### src/rtl/wb_commit_arb.sv
// Writeback/commit stage: round-robin arbitrates NUM_CH completion channels onto the
// register-file write port, sequences precise traps (mcause then mepc) and counts retirements.
module wb_commit_arb #(
    parameter int NUM_CH    = 3,
    parameter int DATA_W    = 32,
    parameter int RF_ADDR_W = 5,
    parameter int CAUSE_W   = 5,
    parameter int CNT_W     = 64
) (
    input  logic                        clk_i,
    input  logic                        rst_ni,
    input  logic [NUM_CH-1:0]           ch_valid_i,
    output logic [NUM_CH-1:0]           ch_ready_o,
    input  logic [NUM_CH-1:0]           ch_rd_we_i,
    input  logic [NUM_CH*RF_ADDR_W-1:0] ch_rd_addr_i,
    input  logic [NUM_CH*DATA_W-1:0]    ch_rd_data_i,
    input  logic [NUM_CH-1:0]           ch_exc_i,
    input  logic [NUM_CH*CAUSE_W-1:0]   ch_cause_i,
    input  logic [NUM_CH*DATA_W-1:0]    ch_pc_i,
    output logic                        rf_we_o,
    output logic [RF_ADDR_W-1:0]        rf_waddr_o,
    output logic [DATA_W-1:0]           rf_wdata_o,
    output logic                        csr_we_o,
    output logic [11:0]                 csr_addr_o,
    output logic [DATA_W-1:0]           csr_wdata_o,
    output logic                        flush_o,
    output logic                        trap_o,
    output logic [CNT_W-1:0]            retire_cnt_o
);

    localparam int IDX_W = (NUM_CH > 1) ? $clog2(NUM_CH) : 1;

    localparam logic [1:0] ST_IDLE       = 2'd0;
    localparam logic [1:0] ST_TRAP_CAUSE = 2'd1;
    localparam logic [1:0] ST_TRAP_EPC   = 2'd2;

    localparam logic [11:0] CSR_MCAUSE = 12'h342;
    localparam logic [11:0] CSR_MEPC   = 12'h341;

    logic [1:0]           state_q;
    logic [IDX_W-1:0]     rr_q;
    logic [IDX_W-1:0]     grant;
    logic [IDX_W-1:0]     rr_nxt;
    logic                 any_valid;
    logic                 accept;
    logic [DATA_W-1:0]    epc_p1;

    logic                 g_we;
    logic                 g_exc;
    logic [RF_ADDR_W-1:0] g_addr;
    logic [DATA_W-1:0]    g_data;
    logic [CAUSE_W-1:0]   g_cause;
    logic [DATA_W-1:0]    g_pc;

    // Rotating priority search: the first valid channel at or after rr_q wins.
    always_comb begin
        int idx;
        grant     = rr_q;
        any_valid = 1'b0;
        idx       = 0;
        for (int k = 0; k < NUM_CH; k++) begin
            idx = int'(rr_q) + k;
            if (idx >= NUM_CH) idx = idx - NUM_CH;
            if (!any_valid && ch_valid_i[idx]) begin
                any_valid = 1'b1;
                grant     = IDX_W'(idx);
            end
        end
    end

    assign rr_nxt = (int'(grant) == NUM_CH - 1) ? '0 : grant + IDX_W'(1);
    assign accept = (state_q == ST_IDLE) && any_valid;

    always_comb begin
        ch_ready_o = '0;
        if (accept) ch_ready_o[grant] = 1'b1;
    end

    assign g_we    = ch_rd_we_i[grant];
    assign g_exc   = ch_exc_i[grant];
    assign g_addr  = ch_rd_addr_i[int'(grant)*RF_ADDR_W +: RF_ADDR_W];
    assign g_data  = ch_rd_data_i[int'(grant)*DATA_W +: DATA_W];
    assign g_cause = ch_cause_i[int'(grant)*CAUSE_W +: CAUSE_W];
    assign g_pc    = ch_pc_i[int'(grant)*DATA_W +: DATA_W];

    // Commit stage: accepted beat becomes visible on the outputs one cycle later
    always_ff @(posedge clk_i or negedge rst_ni) begin
        if (!rst_ni) begin
            state_q      <= ST_IDLE;
            rr_q         <= '0;
            epc_p1       <= '0;
            rf_we_o      <= 1'b0;
            rf_waddr_o   <= '0;
            rf_wdata_o   <= '0;
            csr_we_o     <= 1'b0;
            csr_addr_o   <= '0;
            csr_wdata_o  <= '0;
            flush_o      <= 1'b0;
            trap_o       <= 1'b0;
            retire_cnt_o <= '0;
        end else begin
            rf_we_o     <= 1'b0;
            csr_we_o    <= 1'b0;
            csr_addr_o  <= '0;
            csr_wdata_o <= '0;
            flush_o     <= 1'b0;
            trap_o      <= 1'b0;
            case (state_q)
                ST_IDLE: begin
                    if (accept) begin
                        rr_q <= rr_nxt;
                        if (g_exc) begin
                            state_q     <= ST_TRAP_CAUSE;
                            epc_p1      <= g_pc;
                            csr_we_o    <= 1'b1;
                            csr_addr_o  <= CSR_MCAUSE;
                            csr_wdata_o <= DATA_W'(g_cause);
                            flush_o     <= 1'b1;
                        end else begin
                            rf_we_o      <= g_we && (g_addr != '0);
                            rf_waddr_o   <= g_addr;
                            rf_wdata_o   <= g_data;
                            retire_cnt_o <= retire_cnt_o + CNT_W'(1);
                        end
                    end
                end
                ST_TRAP_CAUSE: begin
                    state_q     <= ST_TRAP_EPC;
                    csr_we_o    <= 1'b1;
                    csr_addr_o  <= CSR_MEPC;
                    csr_wdata_o <= epc_p1;
                    flush_o     <= 1'b1;
                    trap_o      <= 1'b1;
                end
                ST_TRAP_EPC: state_q <= ST_IDLE;
                default:     state_q <= ST_IDLE;
            endcase
        end
    end

endmodule

### config.mk
export PLATFORM = asap7
export DESIGN_NAME = wb_commit_arb
export DESIGN_NICKNAME = d
export VERILOG_FILES = /design/src/rtl/wb_commit_arb.sv
export SDC_FILE = /design/constraint.sdc
export NUM_CORES = 1
export LEC_CHECK = 0
export ABC_AREA = 1
export BUFFER_PORTS_ARGS = -buffer_cell BUFx2_ASAP7_75t_R
export CAP_MARGIN = 20
export CELL_PAD_IN_SITES_DETAIL_PLACEMENT = 1
export CELL_PAD_IN_SITES_GLOBAL_PLACEMENT = 1
export CORE_ASPECT_RATIO = 1.5
export CORE_MARGIN = 2
export CORE_UTILIZATION = 45
export CORNER = BC
export DETAILED_ROUTE_END_ITERATION = 8
export PLACE_DENSITY = 0.95
export SYNTH_ARGS = -nofsm -noshare
export SYNTH_HDL_FRONTEND = slang
export SYNTH_SLANG_ARGS = --single-unit
### constraint.sdc
# times in ps, capacitances in fF
create_clock -name clk_i -period 800 [get_ports clk_i]
set_input_delay 0 -clock clk_i [delete_from_list [all_inputs] [get_ports clk_i]]
set_output_delay 0 -clock clk_i [all_outputs]
set_load 2 [all_outputs]
### Word-level counts from Yosys, hierarchy flattened

Index checks and enable logic that the tools add are counted.

| storage, ports and cells | value |
|---|---|
| flip-flop bits (word level) | 184 |
| bits of input ports | 233 |
| output and inout bits | 152 |
| logic and storage cells | 91 |

| operators by class | value |
|---|---|
| add/sub/neg operators | 7 |
| multipliers | 1 |
| order comparisons | 8 |
| equal/unequal tests | 4 |
| shift-type cells | 4 |
| multiplexer cells | 42 |
| bitwise logic cells | 1 |
| reduce and logical (&&, ||, !) cells | 13 |

Operator list:

| cell | number |
|---|---|
| $shiftx 96x8->32 | 2 |
| $lt 32x4->1 const B | 3 |
| $mux 32 | 3 |
| $add 64x1->64 const B | 1 |
| $pmux 32 s2 | 1 |
| $shiftx 15x32->5 | 1 |
| $mux 10 | 2 |
| $pmux 10 s2 | 1 |
| $mux 1 | 18 |
| $shiftx 15x6->5 | 1 |
| $mux 2 | 6 |
| $bmux 1 s2 | 5 |
| $mux 5 | 2 |
| $sub 3x2->4 const B | 2 |
| $ge 3x2->1 const B | 2 |
| $reduce_and 3->1 | 2 |
| $logic_and 1x1->1 | 5 |
| $mul 2x3->5 const B | 1 |
| $reduce_bool 5->1 | 1 |
| $ne 2x2->1 const B | 2 |
| $pmux 2 s2 | 1 |
| $reduce_and 2->1 | 2 |
| $add 2x1->3 const B | 1 |
| $add 2x2->3 const B | 1 |
| other kinds (13) | 14 |

### Longest topological paths before layout

Gate-level depths: netlist of the first run.

| depth | value |
|---|---|
| depth in word-level cells | 19 |
| depth in mapped cells | 17 |
| depth with buffers taken out | 14 |

### Worst setup path after synthesis of the first run

OpenSTA, ideal clock, no wires.

| timing path | value |
|---|---|
| kind | register to register |
| start | register rr_q[0] |
| end | register rf_wdata_o[27] |
| arrival time | 303.7 ps |
| data required time | 784.6 ps |
| slack | 480.9 ps |
| stages on the path, launching flop included | 17 |
| clock period less this slack | 319.1 ps |
| path through | DFFASRHQNx1 -> BUFx6f -> XOR2x2 -> NOR2x1 -> NOR2x2 -> INVx1 -> AOI21x1 -> OAI21x1 -> NAND2x2 -> NAND2x1 -> NOR2x1 -> NOR2x1 -> NAND2x1 -> BUFx6f -> BUFx3 -> NAND2x1 -> OAI21x1 |

| on the way | value |
|---|---|
| longest elaborated chain between the ends | 16 |
| elaborated cells between the ends (all ways) | 36 |

RTL lines:

| element | line | RTL |
|---|---|---|
| from (decl) | 41 | `logic [IDX_W-1:0] rr_q;` |
| from (signal assigned) | 111 | `rr_q <= rr_nxt;` |
| parallel branches: the longest is 16 deep, another holds $sub 3x2->4 | n/a |  |
| to (signal assigned) | 122 | `rf_wdata_o <= g_data;` |
| to (decl) | 22 | `output logic [DATA_W-1:0] rf_wdata_o,` |

Several ways; the timed one is not identified. The select of a mux whose other input is x is not followed.
A chain may end at the register's enable or synchronous reset.

### Final worst setup path of the first run

| timing path | value |
|---|---|
| start | register rr_q[0] |
| end | register rf_wdata_o[5] |

Same word-level chain as after synthesis.

==> results of run 1 <==
==> cells in the mapped netlist, drive strengths merged <==
library cell	number	share of area
AND2	51	0.026
OR4	2	0.0012
AOI22	54	0.047
OA21	5	0.0030
BUF	73	0.036
TIELO	1	0.00026
AND4	9	0.0054
OAI21	112	0.077
AOI21	19	0.013
NAND3	22	0.022
NOR3	6	0.0057
NAND2	303	0.16
INV	193	0.050
XOR2	59	0.056
AOI211	5	0.0052
NOR2	68	0.037
DFFASRHQN	173	0.39
AND5	3	0.0021
TIEHI	1	0.00026
AO21	38	0.020
AND3	88	0.046
==> worst paths after layout <==
check	from	to	slack [ps]	cells past startpoint
setup / recovery	rr_q[0]$_DFFE_PN0P_	rf_wdata_o[5]$_DFFE_PN0P_	247	15
max in group asynchronous	rst_ni	csr_wdata_o[18]$_DFF_PN0_	713	5
min in group asynchronous	rst_ni	rf_wdata_o[17]$_DFFE_PN0P_	10	5
hold reg to reg	retire_cnt_o[17]$_DFFE_PN0P_	retire_cnt_o[17]$_DFFE_PN0P_	39	1
setup reg to reg	rr_q[0]$_DFFE_PN0P_	rf_wdata_o[5]$_DFFE_PN0P_	247	15
hold / removal	ch_rd_data_i[24]	rf_wdata_o[24]$_DFFE_PN0P_	-0.02	7
==> sequential cells by signal, summed over array words and instances (netlist names) <==
signal / flops
rf_waddr_o: 5
state_q: 2
retire_cnt_o: 64
csr_wdata_o: 32
rf_we_o: 1
rf_wdata_o: 32
rr_q: 2
csr_addr_o: 3
epc_p1: 32
==> report_power, final <==
part           internal, uW  switching, uW  total (uW)
Combinational          1110           1460        2560
Clock                   210            180         390
Sequential              429           96.6         526
Total                  1750           1730        3480
==> critical path: stages (launching register included) <==
cell and delay [ps]:
DFFASRHQNx1 69, XOR2x2 47, INVx2 15, NAND2x1 15
NAND2x1 16, NAND3x2 22, OAI21x1 30, NAND2x2 41
NAND2x1 13, NOR2x1 23, NOR2x1 22, NAND2x2 74
BUFx3 67, NAND2x1 19, OAI21x1 10, BUFx2 18
==> layer usage <==
metal / up-vias / share of wire / GRT usage
M1: 5813 / - / -
M2: 9659 / 0.27 / 0.2756
M3: 2017 / 0.51 / 0.3368
M4: 351 / 0.15 / 0.06833
M5: 4 / 0.069 / 0.06442
M6: 2 / 0.00012 / 0
M7: - / 0.00086 / 0
==> kinds of logic (layout without fill, tap and decap cells) <==
family                    count (synthesis)  after routing  synth area share
and+or+nand+nor                         552            552            0.3031
buffers and inverters                   266           1080           0.08611
AOI/OAI and AO/OA                       233            233            0.1652
DFF                                     173            173            0.3889
xor gates and xnor gates                 59             59           0.05611
other                                     2            180         0.0005188
==> area by class of cell <==
| type | instances | area [um2] |
|---|---|---|
| Timing Repair Buffer | 855 | 63.03 |
| Clock inverter | 15 | 3.820 |
| Tie cell | 180 | 7.873 |
| Fill cell | 3150 | 121.2 |
| Tap cell | 174 | 5.074 |
| Inverter | 193 | 8.515 |
| Clock buffer | 17 | 5.307 |
| Sequential cell | 173 | 65.58 |
| Multi-Input combinational cell | 844 | 88.69 |
==> through the flow <==
step / cell area [um2] / cells / setup WS (ps) / total power [uW] / utilization
CTS: 242.7 / 2381 / 282.3 / 3201 / 0.6574
detailed placement: 204.5 / 1951 / 307.5 / 2318 / 0.5541
global placement: 204.2 / 1950 / 317.2 / 2276 / 0.5532
floorplan: 176.4 / 1463 / 480.9 / 2046 / -
global route: 247.9 / 2451 / 248.3 / 3531 / 0.6716
finish: 247.9 / 2451 / 247.4 / 3479 / 0.6716
==> reports/summary.txt, run 1 <==
Clock skew -> 8.037 ps
Fraction of layout cells with a size suffix above 1 -> 0.4466
DRT M2 WL -> 2179 um
Antenna-violating nets left -> 0
Unrepaired setup endpoints after global routing -> no
M4 WL -> 1218 um
Avg Vias per Cell -> 7.281
Num Clock Sinks -> 173
Die Y-Extent -> 27.71 um
CTS Root Cell -> BUFx8
H-tree depth -> 4
Worst EP required -> 846 ps
GR Overflow Total -> 0
Post-synthesis cell count -> 1285
Most common cell after layout, fill and taps aside -> BUFx2
Clock Path Buffers -> 2
Diodes inserted -> 0
Syn-to-layout area delta -> 47.00%
CTS tree -> done
Max Clock Freq -> 1.809 GHz
Die Area -> 548.8 um2
Core area -> 369.1 um2
Slew Limit Fails -> 0
# IOs -> 385
DR iter-0 viols -> 359
CP Max Fanout -> 41
Max VDD drop -> 5.901 mV
Worst path arrival time -> 599 ps
Die Width -> 19.81 um
Nets -> 2497
Synth cell types -> 30
DR WL/cell -> 3.337 um
Postcts setup bufs -> 0
Final min period -> 552.7 ps
Crit start category -> register
Syn Area/Cell -> 0.1312 um2
Post_cts resized -> 0
Final WL -> 8178 um
Hold WS -> -0.02395 ps
Ys Warns -> 1
Slew headroom -> 0.2042
MaxCap Viol Count -> 0
Site Rows -> 87
CP endpoint kind -> register
Final setup fails -> 0
Post-DP HPWL -> 4014 um
Worst Hold Class -> primary input to register
WL M3 -> 4204 um
Hold_buf cts -> 398
Worst-Skew Late Latency -> 64 ps
TritonCTS Buffers -> 17
Synth Cell Area -> 168.6 um2
Seq cells post-synth -> 173
First-pass GRT wire length -> 10260 um
Drt first pass iters -> 6
Pin slew with the least headroom to its limit -> 254.6 ps
Status -> finished with violations
Pwr per Cell Area -> 14040 mW/mm2
Largest net degree at the start of global routing -> 67
Pleak -> 0.1340 uW
Final worst path period share -> 0.6908
Remaining DRCs -> 0
Sequential share of the synthesized area -> 0.3889
Crit path kind -> register to register
Vias in the first global route -> 15936
Vias -> 17846
IO buf count -> 377
Post-route setup TNS -> 0 ps
Total global-route track usage -> 0.1534
Clk slew on worst S/H paths -> 15 ps
Commonest cells after routing, fill and taps aside -> BUFx2, NAND2x1, INVx1, DFFASRHQNx1, TIEHIx1
Final hold viol count -> 1
Routability cong. -> 0.5677
Violated checks -> negative hold slack
Starting density of the core -> 0.4568
Power figures use the tool's default switching activity.
==> inputs of run 2 (changes only) <==
==> config.mk (replaced) <==
export PLATFORM = asap7
export DESIGN_NAME = wb_commit_arb
export DESIGN_NICKNAME = d
export VERILOG_FILES = /design/src/rtl/wb_commit_arb.sv
export SDC_FILE = /design/constraint.sdc
export NUM_CORES = 1
export LEC_CHECK = 0
export ABC_AREA = 0
export BUFFER_PORTS_ARGS = -buffer_cell BUFx2_ASAP7_75t_R
export CAP_MARGIN = 20
export CELL_PAD_IN_SITES_DETAIL_PLACEMENT = 1
export CELL_PAD_IN_SITES_GLOBAL_PLACEMENT = 1
export CORE_ASPECT_RATIO = 1.5
export CORE_MARGIN = 2
export CORE_UTILIZATION = 36
export CORNER = BC
export DETAILED_ROUTE_END_ITERATION = 8
export PLACE_DENSITY = 0.89
export SYNTH_ARGS = -nofsm -noshare
export SYNTH_HDL_FRONTEND = slang
export SYNTH_SLANG_ARGS = --single-unit
==> constraint.sdc (replaced) <==
# times in ps, capacitances in fF
create_clock -name clk_i -period 450 [get_ports clk_i]
set_input_delay 0 -clock clk_i [delete_from_list [all_inputs] [get_ports clk_i]]
set_output_delay 0 -clock clk_i [all_outputs]
set_load 2 [all_outputs]
==> reports/summary.txt, run 2 <==
Status -> complete, no violations
MaxCap Viol Count -> 0 (unchanged)
CP max stage delay -> 71 ps (-3 ps)
CP Max Fanout -> 19 (-54%)
R2r startpoint -> retire_cnt_o[0]$_DFFE_PN0P_
Antenna-violating nets left -> 0 (unchanged)
Sequential share of the synthesized area -> 0.5042 (+0.1153)
Pin slew with the least headroom to its limit -> 237.8 ps (-16.83 ps)
Synth Cell Area -> 130.1 um2 (-23%)
Max stage delay cell, worst path -> OR4x1
Top reg by flops -> retire_cnt_o
Drt first pass iters -> 5 (-1)
Grt M3 use -> 0.2434 (-0.09347)
CP Capture Point -> retire_cnt_o[31]$_DFFE_PN0P_
Die Width -> 19.52 um (-1.4%)
Final WL -> 5449 um (-33%)
H-tree depth -> 4 (unchanged)
Clock Path Buffers -> 2 (unchanged)
Core area -> 354.4 um2 (-4.0%)
DRT M2 WL -> 1626 um (-25%)
Max Clock Freq -> 2.828 GHz (+56%)
Global Route M4 Usage -> 0.06879 (+0.0004616)
Seq cells post-synth -> 173 (unchanged)
Fraction of layout cells with a size suffix above 1 -> 0.5928 (+0.1462)
CP bufs+invs -> 0 (-3)
Pwr per Cell Area -> 16600 mW/mm2 (+18%)
Diodes inserted -> 0 (unchanged)
Cells along the critical path -> OR3x2 -> OR4x2 -> OR3x1 -> OR5x1 -> OR4x1 -> OR3x4 -> XNOR2x2
Total global-route track usage -> 0.1145 (-0.03887)
Site Rows -> 85 (-2.3%)
DR WL/cell -> 2.877 um (-14%)
Syn-to-layout area delta -> 54.66%
Vias in the first global route -> 12164 (-24%)
CTS Root Cell -> BUFx8
Worst path arrival time -> 398 ps (-201 ps)
CTS tree -> done
Remaining DRCs -> 0 (unchanged)
Most common cell after layout, fill and taps aside -> BUFx2
WL M3 -> 2760 um (-34%)
Most common cell in the netlist -> DFFASRHQNx1
FF-to-FF setup slack -> 96 ps (-151 ps)
Crit path kind -> register to register
Synth async-reset ratio -> 1.000 (unchanged)
Final hold viol count -> 0 (-1)
Ys Warns -> 1 (unchanged)
Max FFs per register -> 64 (unchanged)
Final min period -> 353.6 ps (-199.1 ps)
Synth cell types -> 29 (-3.3%)
Die Y-Extent -> 27.28 um (-1.5%)
Post-route setup TNS -> 0 ps (unchanged)
CP endpoint kind -> register
Largest net degree at the start of global routing -> 78 (+16%)
Crit path from -> retire_cnt_o[0]$_DFFE_PN0P_
M4 WL -> 774 um (-36%)
Post-synthesis cell count -> 838 (-35%)
Yosys top cell area share -> 0.5042 (+0.1153)
Area contributors post-synth -> DFFASRHQNx1, AO222x2, XNOR2x2
Clk slew on worst S/H paths -> 17 ps (+2 ps)
Slew Limit Fails -> 0 (unchanged)
Avg Vias per Cell -> 6.798 (-6.6%)
Unrepaired setup endpoints after global routing -> no
Synth Flop Type -> DFFASRHQNx1
Worst-Skew Late Latency -> 63 ps (about the same)
Post-synth top cells -> DFFASRHQNx1, INVx1, AO222x2, OA21x2, OR3x1
GR peak layer -> M3
DR iter-0 viols -> 287 (-20%)
# IOs -> 385 (unchanged)
Post-route setup slack -> 96.44 ps (-150.9 ps)
Max VDD drop -> 6.137 mV (+4.0%)
Crit start category -> register
Post-DP HPWL -> 3219 um (-20%)
Clock skew -> 6.792 ps (-1.244 ps)
Starting density of the core -> 0.3670 (-0.08988)
Final worst path period share -> 0.7857 (+0.09488)
GR Overflow Total -> 0 (unchanged)
Routability cong. -> 0.5817 (+2.5%)
Vias -> 12875 (-28%)
Syn Area/Cell -> 0.1552 um2 (+18%)
Pleak -> 0.1025 uW (-24%)
Setup WS pre-CTS -> 112.7 ps (-194.7 ps)
Area leader, netlist -> DFFASRHQNx1
M2 track demand over resource -> 0.2076 (-0.06799)
Nets -> 1944 (-22%)
Postcts setup bufs -> 0 (unchanged)
Post_cts resized -> 0 (unchanged)
Die Area -> 532.5 um2 (-3.0%)
Worst path top cell family by delay -> simple AND/OR/NAND/NOR gates
TritonCTS Buffers -> 17 (unchanged)
Num Clock Sinks -> 173 (unchanged)
Slew headroom -> 0.2568 (+0.05260)
Stages on the worst setup path -> 7 (-8)
Commonest cells after routing, fill and taps aside -> BUFx2, DFFASRHQNx1, TIEHIx1, INVx1, AO222x2
IO buf count -> 377 (unchanged)
Worst Hold Class -> primary input to async pin
Final setup fails -> 0 (unchanged)
Worst EP required -> 495 ps (-352 ps)
First-pass GRT wire length -> 7571 um (-26%)
RR Endpoint -> retire_cnt_o[31]$_DFFE_PN0P_
Worst reg2reg path depth -> 7 (-8)
==> run 2: changes by cell type in the layout (fill, tap and decap cells not counted), sizes merged, moves of 59 or more <==
cell	change
XOR2	-59
OR3	+73
BUF	-114
OA21	+67
NAND2	-270
OAI21	-106
AO222	+76
AND3	-87
==> run 2: what timing repair did <==
action                     4_1_cts  5_1_grt
hold buffers                   309       44
setup endpoints to repair        0        0
hold endpoints to repair       142       23
==> run 2: cell families (layout without fill, tap and decap cells) <==
| kind of cell | count (synthesis) | in the layout | share of synthesized area |
|---|---|---|---|
| xor+xnor | 58 | 58 | 0.07230 |
| compound gates | 169 | 169 | 0.1769 |
| other cells | 2 | 180 | 0.0006726 |
| simple gates | 217 | 217 | 0.1556 |
| buf+inv | 219 | 927 | 0.09035 |
| flops | 173 | 173 | 0.5042 |
==> run 2: layout make-up <==
| type | count | area [um2] |
|---|---|---|
| clock buffers | 17 | 5.307 |
| clock inverters | 15 | 3.485 |
| fillers | 2622 | 153.3 |
| inverters | 154 | 6.736 |
| multi-input cells | 444 | 52.74 |
| flip-flops and latches | 173 | 65.58 |
| well taps | 170 | 4.957 |
| tie cells | 180 | 7.873 |
| repair buffers | 741 | 54.49 |
==> run 2: power breakdown <==
| part | internal (uW) | leakage, uW | switching [uW] |
|---|---|---|---|
| Sequential | 779 | 0.0196 | 109 |
| Combinational | 951 | 0.0759 | 824 |
| Clock | 373 | 0.00696 | 304 |
| Total | 2100 | 0.103 | 1240 |
==> run 2: worst min path at each step <==
stage / startpoint / to / slack [ps] / cells past startpoint
6_report: rst_ni / retire_cnt_o[22]$_DFFE_PN0P_ / 0.7 / 6
5_1_grt: ch_rd_data_i[41] / rf_wdata_o[9]$_DFFE_PN0P_ / 0.5 / 5
4_1_cts: ch_pc_i[48] / epc_p1[16]$_DFFE_PN0P_ / -10 / 5
3_5_place_dp: rst_ni / retire_cnt_o[58]$_DFFE_PN0P_ / 29 / 1
3_3_place_gp: rst_ni / retire_cnt_o[58]$_DFFE_PN0P_ / 29 / 1
2_1_floorplan: rst_ni / csr_addr_o[0]$_DFF_PN0_ / -17 / 0
==> run 2: metal layers <==
| metal | vias to the layer above | part of all wire |
|---|---|---|
| M2 | 7064 | 0.30 |
| M7 | - | 0 |
| M4 | 211 | 0.14 |
| M1 | 4453 | - |
| M3 | 1145 | 0.51 |
| M5 | 2 | 0.052 |
| M6 | 0 | 0.00037 |
==> run 2: metrics by stage <==
step	cell area (um2)	total power, uW	hold WS, ps	utilization	instances
after floorplan	137.9	1927	-16.90	-	1016
after global routing	201.2	3431	0.5067	0.5675	1894
final	201.2	3340	0.6825	0.5675	1894
after CTS	198.0	3227	-10.01	0.5585	1850
after global placement	166.4	2228	29.17	0.4694	1508
after detailed placement	166.6	2246	28.64	0.4701	1509
==> run 2: worst reg2reg max path, stage by stage (launching register included) <==
cell and delay [ps]:
DFFASRHQNx1 49, OR3x2 33, OR4x2 41, OR3x1 27, OR5x1 41, OR4x1 71
OR3x4 55, XNOR2x2 21
==> inputs of run 3 (changes only) <==
==> config.mk (replaced) <==
export PLATFORM = asap7
export DESIGN_NAME = wb_commit_arb
export DESIGN_NICKNAME = d
export VERILOG_FILES = /design/src/rtl/wb_commit_arb.sv
export SDC_FILE = /design/constraint.sdc
export NUM_CORES = 1
export LEC_CHECK = 0
export ABC_AREA = 1
export BUFFER_PORTS_ARGS = -buffer_cell BUFx2_ASAP7_75t_R
export CAP_MARGIN = 20
export CELL_PAD_IN_SITES_DETAIL_PLACEMENT = 1
export CELL_PAD_IN_SITES_GLOBAL_PLACEMENT = 1
export CORE_ASPECT_RATIO = 1.5
export CORE_MARGIN = 2
export CORE_UTILIZATION = 38
export CORNER = BC
export DETAILED_ROUTE_END_ITERATION = 8
export PLACE_DENSITY = 0.9
export SYNTH_ARGS = -nofsm -noshare
export SYNTH_HDL_FRONTEND = slang
export SYNTH_SLANG_ARGS = --single-unit
==> constraint.sdc (replaced) <==
# times in ps, capacitances in fF
create_clock -name clk_i -period 290 [get_ports clk_i]
set_input_delay 0 -clock clk_i [delete_from_list [all_inputs] [get_ports clk_i]]
set_output_delay 0 -clock clk_i [all_outputs]
set_load 2 [all_outputs]
==> reports/summary.txt, run 3 (same netlist as run 1, synthesis figures left out) <==
Core area -> 434.5 um2 (+23%)
Site Rows -> 94 (+11%)
GR peak layer -> M3
Final setup fails -> 147 (+147)
Die Y-Extent -> 29.80 um (+9.2%)
CP max stage delay -> 55 ps (-16 ps)
H-tree depth -> 4 (unchanged)
Post-DP HPWL -> 4392 um (+36%)
Total global-route track usage -> 0.1437 (+0.02916)
Die Area -> 631.8 um2 (+19%)
CP bufs+invs -> 5 (+5)
Max stage delay cell, worst path -> DFFASRHQNx1
CP endpoint kind -> register
Most common cell after layout, fill and taps aside -> BUFx2
Largest net degree at the start of global routing -> 61 (-22%)
Final hold viol count -> 0 (unchanged)
R2r startpoint -> rr_q[0]$_DFFE_PN0P_
Clock Path Buffers -> 2 (unchanged)
Grt M3 use -> 0.3250 (+0.08161)
Fraction of layout cells with a size suffix above 1 -> 0.5674 (-0.02536)
Top reg by flops -> retire_cnt_o
Routability cong. -> 0.5740 (-1.3%)
Placed cells -> 2061 (+37%)
Drt first pass iters -> 4 (-1)
Non-filler cells in the finished layout -> 2879 (+52%)
CTS Root Cell -> BUFx8
Worst-Skew Late Latency -> 61 ps (about the same)
Syn-to-layout area delta -> 76.68%
Crit path kind -> register to register
Clock skew -> 5.895 ps (-0.8973 ps)
Worst path arrival time -> 409 ps (+10 ps)
Fin area -> 297.9 um2 (+48%)
Crit path from -> rr_q[0]$_DFFE_PN0P_
First-pass GRT wire length -> 11110 um (+47%)
M2 track demand over resource -> 0.2438 (+0.03625)
Pwr per Cell Area -> 38720 mW/mm2 (+130%)
Worst Hold Class -> primary input to register
Vias -> 20619 (+60%)
Final min period -> 364.9 ps (+11.38 ps)
IO buf count -> 377 (unchanged)
CP Max Fanout -> 7 (-12)
Num Clock Sinks -> 173 (unchanged)
Status -> finished with violations
Global Route M4 Usage -> 0.05898 (-0.009810)
Pleak -> 0.1742 uW (+70%)
Max Clock Freq -> 2.740 GHz (-3.1%)
Slew Limit Fails -> 0 (unchanged)
Starting density of the core -> 0.3881 (+0.02118)
Hold WS -> 2.848 ps (+2.166 ps)
Slew headroom -> 0.3381 (+0.08125)
Pin slew with the least headroom to its limit -> 211.8 ps (-26.00 ps)
Nets -> 2911 (+50%)
Crit start category -> register
Clk slew on worst S/H paths -> 13 ps (-4 ps)
Diodes inserted -> 0 (unchanged)
Cells along the critical path -> INVx2 -> BUFx6f -> NAND3x1 -> NAND2x1 -> NOR2x2 -> NAND2x1 -> NOR2x1 -> BUFx3 -> AOI21x1 -> OAI21x1 -> AOI21x1 -> NOR2x1 -> NAND2x2 -> BUFx6f -> BUFx12f -> NAND2x2 -> OAI21x1
MaxCap Viol Count -> 0 (unchanged)
Min-delay src -> ch_pc_i[16]
Post-route core utilization -> 0.6858 (+0.1182)
Max VDD drop -> 12.61 mV (+110%)
Max FFs per register -> 64 (unchanged)
TritonCTS Buffers -> 17 (unchanged)
DR WL/cell -> 3.496 um (+22%)
GR Overflow Total -> 0 (unchanged)
DR iter-0 viols -> 329 (+15%)
Avg Vias per Cell -> 7.162 (+5.4%)
CTS tree -> done
Vias in the first global route -> 17361 (+43%)
Worst EP required -> 334 ps (-161 ps)
Worst path top cell family by delay -> simple AND/OR/NAND/NOR gates
Antenna-violating nets left -> 0 (unchanged)
Commonest cells after routing, fill and taps aside -> BUFx2, NAND2x1, INVx1, DFFASRHQNx1, TIEHIx1
Dpl cell area -> 215.4 um2 (+29%)
Remaining DRCs -> 0 (unchanged)
Violated checks -> negative setup slack
Post-route setup slack -> -74.94 ps (-171.4 ps)
Final WL -> 10060 um (+85%)
Final worst path period share -> 1.258 (+0.4727)
# IOs -> 385 (unchanged)
Unrepaired setup endpoints after global routing -> yes
Die Width -> 21.20 um (+8.6%)
[run 3: cell types whose count changed in the layout (fill, tap and decap cells not counted), sizes merged, moves of 73 or more]
cell and change:
BUF +528, NAND2 +270, OAI21 +106, AO222 -76, AND3 +87, OR3 -73
[run 3: worst paths after layout]
kind	endpoint	slack [ps]	depth (start not counted)
worst max-delay path	rf_wdata_o[21]$_DFFE_PN0P_	-75	17
max in group asynchronous	retire_cnt_o[53]$_DFFE_PN0P_	200	6
min in group asynchronous	retire_cnt_o[49]$_DFFE_PN0P_	8	6
worst min-delay path	epc_p1[16]$_DFFE_PN0P_	3	7
worst max register to register	rf_wdata_o[21]$_DFFE_PN0P_	-75	17
worst min register to register	retire_cnt_o[17]$_DFFE_PN0P_	39	1
[run 3: per-stage QoR]
stage | power (uW) | TNS [ps] | setup slack (ps)
after floorplan | 5933 | -2520 | -21.06
after global placement | 7198 | -1738 | -21.48
after detailed placement | 7301 | -3158 | -30.49
after CTS | 10440 | -5268 | -44.00
after global routing | 11660 | -8713 | -73.87
final | 11540 | -8536 | -74.94
[run 3: tightest hold or removal path: cells and delay by family]
kind,cells,cell delay [ps]
AOI/OAI and AO/OA,1,13
buffers and inverters,4,49
and+or+nand+nor,2,14
[run 3: layer usage]
metal	wire length (um)	share of wire
M2	2596	0.26
M3	4866	0.48
M4	1533	0.15
M5	1036	0.10
M6	10	0.00099
M7	21	0.0021
[run 3: power by group]
group          switching [uW]  leakage, uW  internal (uW)
logic                    4770        0.149           4220
registers                 263       0.0184           1180
clock network             517      0.00717            586
[run 3: timing repair]
| item | 4_1_cts | 5_1_grt |
|---|---|---|
| endpoints found under the setup margin | 146 | 146 |
| gates resized for setup | 228 | 40 |
| pin swaps | 54 | 30 |
| hold endpoints to repair | 130 | 75 |
| gates cloned | 19 | 2 |
| hold buffers | 434 | 272 |
| setup buffers | 49 | 18 |
[run 3: final cells by class]
cell class | instances | area, um2
clock buffers | 17 | 5.307
clock inverters | 15 | 3.980
fillers | 3655 | 136.5
inverters | 193 | 8.646
multi-input cells | 844 | 94.30
flip-flops and latches | 173 | 65.58
well taps | 188 | 5.482
tie cells | 180 | 7.873
repair buffers | 1269 | 106.8
